File: src/rtl/recip_sequencer.sv
// recip_sequencer: iterative single-precision reciprocal (Newton-Raphson on one shared multiplier and adder); define RECIP_ITER2_EN for 2 iterations instead of 3.
module fp_mul (
  input  logic [31:0] a,
  input  logic [31:0] b,
  output logic [31:0] out
);
  logic [47:0] prod;
  logic [9:0]  ex;
  logic [22:0] mant;
  logic        g, st;
  logic [30:0] mag;
  always_comb begin
    prod = {1'b1, a[22:0]} * {1'b1, b[22:0]};
    ex   = {2'b0, a[30:23]} + {2'b0, b[30:23]} - 10'd127 + {9'b0, prod[47]};
    mant = prod[47] ? prod[46:24] : prod[45:23];
    g    = prod[47] ? prod[23] : prod[22];
    st   = prod[47] ? |prod[22:0] : |prod[21:0];
    mag  = {ex[7:0], mant} + {30'b0, g & (st | mant[0])};
    out  = (a[30:23] == 8'd0 || b[30:23] == 8'd0 || ex[9] || ex == 10'd0) ? {a[31] ^ b[31], 31'b0} :
           (ex >= 10'd255) ? {a[31] ^ b[31], 8'hFF, 23'b0} : {a[31] ^ b[31], mag};
  end
endmodule

module fp_add (
  input  logic [31:0] a,
  input  logic [31:0] b,
  output logic [31:0] out
);
  logic [31:0] x, y;
  logic [26:0] mx, my, al, shl, nm;
  logic [53:0] sh;
  logic [7:0]  d;
  logic [4:0]  dc, lz;
  logic [27:0] sum;
  logic [9:0]  ex;
  logic [30:0] mag;
  always_comb begin
    x   = (a[30:0] >= b[30:0]) ? a : b;
    y   = (a[30:0] >= b[30:0]) ? b : a;
    mx  = {x[30:23] != 8'd0, x[22:0], 3'b0};
    my  = {y[30:23] != 8'd0, y[22:0], 3'b0};
    d   = x[30:23] - y[30:23];
    dc  = (d > 8'd30) ? 5'd30 : d[4:0];
    sh  = {my, 27'b0} >> dc;
    al  = {sh[53:28], sh[27] | (|sh[26:0])};
    sum = (x[31] ^ y[31]) ? {1'b0, mx} - {1'b0, al} : {1'b0, mx} + {1'b0, al};
    lz  = 5'd0;
    for (int i = 0; i < 27; i++)
      if (sum[i]) lz = 5'(26 - i);
    shl = sum[26:0] << lz;
    nm  = sum[27] ? {sum[27:2], sum[1] | sum[0]} : shl;
    ex  = sum[27] ? {2'b0, x[30:23]} + 10'd1 : {2'b0, x[30:23]} - {5'b0, lz};
    mag = {ex[7:0], nm[25:3]} + {30'b0, nm[2] & (nm[1] | nm[0] | nm[3])};
    // nm[26] is the normalised hidden bit; it is clear only for an exact-zero sum
    out = (!nm[26] || ex[9] || ex == 10'd0) ? {x[31] & nm[26], 31'b0} :
          (ex >= 10'd255) ? {x[31], 8'hFF, 23'b0} : {x[31], mag};
  end
endmodule

module recip_sequencer (
  input  logic        clk,
  input  logic        rst,
  input  logic        in_valid,
  output logic        in_ready,
  input  logic [31:0] in_data,
  output logic        out_valid,
  input  logic        out_ready,
  output logic [31:0] out_data,
  output logic        busy
);
`ifdef RECIP_ITER2_EN
  localparam logic [3:0] LAST = 4'd7;
`else
  localparam logic [3:0] LAST = 4'd10;
`endif
  localparam logic [31:0] C32 = 32'h3FF0F0F1;
  localparam logic [31:0] C48 = 32'h4034B4B5;
  localparam logic [31:0] TWO = 32'h40000000;
  typedef enum logic [1:0] {IDLE, RUN, DONE} state_t;
  state_t      state, state_nx;
  logic [3:0]  cnt;
  logic        s, pend, special, accept, ph_dn, ph_sub, ph_nt;
  logic [7:0]  e;
  logic [31:0] d, t, n, mul_a, mul_b, mul_out, add_a, add_b, add_out, special_val, packed_res;
  logic [9:0]  ex;

  fp_mul u_mul (.a(mul_a), .b(mul_b), .out(mul_out));
  fp_add u_add (.a(add_a), .b(add_b), .out(add_out));

  always_ff @(posedge clk)
    state <= rst ? IDLE : state_nx;

  // special operands spend one cycle in IDLE (pend) so they also report after one edge
  always_comb
    state_nx = (state == IDLE) ? (pend ? DONE : (in_valid ? (special ? IDLE : RUN) : IDLE)) :
               (state == RUN) ? ((cnt == LAST) ? DONE : RUN) :
               (out_ready ? IDLE : DONE);

  always_comb begin
    in_ready  = (state == IDLE) && !pend;
    out_valid = (state == DONE);
    busy      = (state != IDLE);
  end

  always_comb begin
    accept      = in_ready && in_valid;
    special     = (in_data[30:23] == 8'd0) || (in_data[30:23] == 8'hFF);
    special_val = (in_data[30:23] == 8'd0) ? {in_data[31], 8'hFF, 23'b0} :
                  (in_data[22:0] == 23'd0) ? {in_data[31], 31'b0} : 32'h7FC00000;
    ph_dn       = (cnt == 4'd2) || (cnt == 4'd5) || (cnt == 4'd8);
    ph_sub      = (cnt == 4'd3) || (cnt == 4'd6) || (cnt == 4'd9);
    ph_nt       = (cnt == 4'd4) || (cnt == 4'd7) || (cnt == 4'd10);
    mul_a       = (cnt == 4'd0) ? C32 : n;
    mul_b       = (cnt == 4'd0 || ph_dn) ? d : t;
    add_a       = (cnt == 4'd1) ? C48 : TWO;
    add_b       = {~t[31], t[30:0]};
    ex          = {2'b0, mul_out[30:23]} + 10'd126 - {2'b0, e};
    packed_res  = ($signed(ex) <= 10'sd0) ? {s, 31'b0} :
                  ($signed(ex) >= 10'sd255) ? {s, 8'hFF, 23'b0} : {s, ex[7:0], mul_out[22:0]};
  end

  always_ff @(posedge clk) begin
    if (rst) begin
      cnt      <= 4'd0;
      t        <= 32'd0;
      n        <= 32'd0;
      d        <= 32'd0;
      s        <= 1'b0;
      e        <= 8'd0;
      pend     <= 1'b0;
      out_data <= 32'd0;
    end else begin
      pend <= accept && special;
      if (accept) begin
        s   <= in_data[31];
        e   <= in_data[30:23];
        d   <= {1'b0, 8'h7E, in_data[22:0]};
        cnt <= 4'd0;
      end
      if (accept && special)
        out_data <= special_val;
      if (state == RUN) begin
        cnt <= cnt + 4'd1;
        t   <= (cnt == 4'd0 || ph_dn) ? mul_out : ph_sub ? add_out : t;
        n   <= (cnt == 4'd1) ? add_out : ph_nt ? mul_out : n;
        if (cnt == LAST)
          out_data <= packed_res;
      end
    end
  end
endmodule

File: config.mk
export PLATFORM = ihp-sg13g2
export DESIGN_NAME = recip_sequencer
export DESIGN_NICKNAME = d
export VERILOG_FILES = /design/src/rtl/recip_sequencer.sv
export SDC_FILE = /design/constraint.sdc
export NUM_CORES = 2
export LEC_CHECK = 0
export BUFFER_PORTS_ARGS = -buffer_cell sg13g2_buf_1
export CAP_MARGIN = 20
export CORE_UTILIZATION = 55
export CTS_CLUSTER_SIZE = 6
export DETAILED_ROUTE_END_ITERATION = 10
export PLACE_DENSITY = 0.7
export SYNTH_ARGS = -nofsm -noshare
export SYNTH_HDL_FRONTEND = slang
export SYNTH_SLANG_ARGS = --single-unit
File: constraint.sdc
create_clock -name clk -period 12.63 [get_ports clk]
set_input_delay 2.526 -clock clk [delete_from_list [all_inputs] [get_ports clk]]
set_output_delay 2.526 -clock clk [all_outputs]
set_load 0.005 [all_outputs]
==> out/metrics.yaml <==
outcome: "complete, but fails checks"
violations: "fanout limit"
viasPerCell: 7.51
grt_max_degree: 17
nFillCells: 10189
fmax_ghz: 0.0922
synthesis.area_sq_um: 92000
hold_start: "d[24]"
grt_usage: 0.172
rrSetupSlack_ns: 1.79
critPathKind: "reg2reg"
io_buffers: 70
ant_nets: 0
finalSetupViolations: 0
hold_class: "reg2reg"
finalSetupTns_ns: 0
cp_max_fo: 8
power_density_nw_per_um2: 107
syn_inst: 8475
n_tap_cell: 0
clk_latency_ns: 0.31
place_area_sq_um: 84600
drt-total-wl_microns: 272000
crit_top_cell: "buf_1"
grt_pass1_wl_microns: 396000
ys_types: 41
hold-path-endpoint: "d[24]"
num_antenna_cells: 0
synth_area_leader_cell: "xnor2_1"
globalRouteOverflowTotal: 0
drt_drc_violations_left: 0
rows: 107
max-cap-violations: 0
post_cts_resize_count: 0
final_util: 0.526
maxSlewHeadroom: 0.596
ir_drop_mv: 10.4
hold_viol_final: 0
worst_slew_pin_slew_ns: 1.01
required_ns: 12.81
numClockSinks: 136
area_growth_pct: -5.58
initial_core_util: 0.557
first_pass_iters: 6
yosysSeqAreaShare: 0.0724
synth_seq_cells: 136
cts_buffer_depth: 3
yosys-top-cells-area: "xnor2_1 (12%), o21ai_1 (7.6%), dfrbpq_1 (7.2%)"
ios: 71
cts.htree.levels: 5
p_total_mw: 9.27
grt_pass1_vias: 54649
core_area_sq_um: 165000
clkTransAtPathRegs_ns: 0.02
synth_top_area_share: 0.118
hold-path-cell-count: 2
nets: 8053
rsz0062_at_grt: "no"
period_share: 0.858
drt_iter0_markers: 6841
dp_hpwl_microns: 228000
drv_fanout: 1
r2r.worst_path.cells: 50
period_needed_ns: 10.84
syn_area_per_cell_sq_um: 10.9
die_h_microns: 444
cts_setup_buffers: 0
worst_path_largest_cell_delay_ns: 0.81
routedWlPerCell_microns: 33.9
drive_gt1_frac: 0.0135
clock-root-buffer: "buf_16"
fin_area_sq_um: 86900
place.gp.congestion: 0.735
cts_tree: "built"
numCtsBuffers: 49
yosysWarningCount: 1
die_w_microns: 444
dieArea_sq_um: 197000
slowest_stage: "nor4_1"
reg2reg_to: "out_data[12]"
arrival_ns: 11.03
drv_slew: 0
p_leak_nw: 5180
antenna_found_initial: 0
start_kind: "flop"
vias: 60273
cts_hold_buf: 0
end_kind: "flop"
rr_startpoint: "cnt[0]"
skew_ns: 0.0232
sequential cells by signal (all words and copies together), names as in the netlist:
register,cells
cnt,4
d,24
e,8
n,32
out_data,32
pend,1
s,1
state,2
t,32
how the worst max path moves through the flow:
stage	from	to	slack (ns)
floorplan	cnt[2]	out_data[0]	5.81
global placement	cnt[0]	out_data[10]	2.49
detailed placement	cnt[0]	out_data[10]	2.24
CTS	cnt[0]	out_data[12]	2.19
global route	cnt[0]	out_data[12]	1.14
finish	cnt[0]	out_data[12]	1.79
per-layer routing:
metal   track usage  wire length [microns]  vias to the layer above
Metal1            -                      -                    27594
Metal2        0.362                 105000                    27223
Metal3        0.287                 121000                     4688
Metal4       0.0217                  33200                      768
Metal5       0.0211                  13200                        -
synthesized netlist by cell type, drive strengths merged:
library cell,instances
and3,71
a21o,250
nor4,82
inv,174
xor2,326
a21oi,657
mux2,174
dlygate4sd2,4
nand2,868
nand3,255
and2,220
nand2b,174
a22oi,233
buf,1283
nor2b,129
and4,42
or4,18
or2,156
nor2,797
nor3,459
nand3b,27
o21ai,766
dfrbpq,136
a221oi,204
xnor2,746
or3,92
mux4,15
nand4,116
tiehi,1
report_power, final:
part           switching, mW  internal, mW
clock network          0.213         0.563
registers             0.0356         0.613
logic                   4.90          2.94
total                   5.15          4.12
cells by family (layout without fill, tap and decap cells):
group | Yosys count | in the layout | synth area share
flip-flops | 136 | 136 | 0.0724
multiplexers | 189 | 189 | 0.0405
buffers and inverters | 1461 | 874 | 0.152
other | 1 | 136 | 0.0000789
XOR/XNOR | 1072 | 1072 | 0.169
AO/OA/AOI/OAI | 2110 | 2110 | 0.235
AND/OR/NAND/NOR | 3506 | 3506 | 0.331
area by class of cell:
type                    count  area [sq um]  area share
clock buffers              49          2220      0.0256
clock inverters             8          43.5    0.000501
inverters                 174           949      0.0109
multi-input cells        6877         71400       0.821
flip-flops and latches    136          6660      0.0767
tie cells                 136           987      0.0114
repair buffers            643          4670      0.0537
critical path: cells and delay by family (launching register included):
kind	cells	cell delay (ns)
compound gates	15	2.96
xor+xnor	7	1.28
buf+inv	10	1.97
flops	1	0.22
simple gates	18	4.29
layout by cell type (no fill, tap or decap), types with 74 or more instances in the layout:
cell type / netlist / final
nand2_1: 864 / 864
nor2_1: 781 / 781
o21ai_1: 766 / 766
xnor2_1: 746 / 746
a21oi_1: 645 / 645
buf_1: 728 / 643
nor3_1: 444 / 444
xor2_1: 326 / 326
nand3_1: 255 / 255
a21o_1: 249 / 249
a22oi_1: 233 / 233
and2_1: 220 / 220
a221oi_1: 204 / 204
inv_1: 173 / 181
nand2b_1: 174 / 174
mux2_1: 174 / 174
or2_1: 156 / 156
dfrbpq_1: 136 / 136
tiehi: 1 / 136
nor2b_1: 127 / 127
nand4_1: 116 / 116
or3_1: 92 / 92
nor4_1: 74 / 74
per-stage QoR:
stage / std cells / setup slack (ns) / hold slack, ns
2_1_floorplan: 8610 / 5.81 / 0.274
3_3_place_gp: 7966 / 2.49 / 0.301
3_5_place_dp: 7966 / 2.24 / 0.311
4_1_cts: 8023 / 2.19 / 0.317
5_1_grt: 8023 / 1.14 / 0.340
6_report: 8023 / 1.79 / 0.320
No activity file was read; power rests on OpenSTA's default activity.
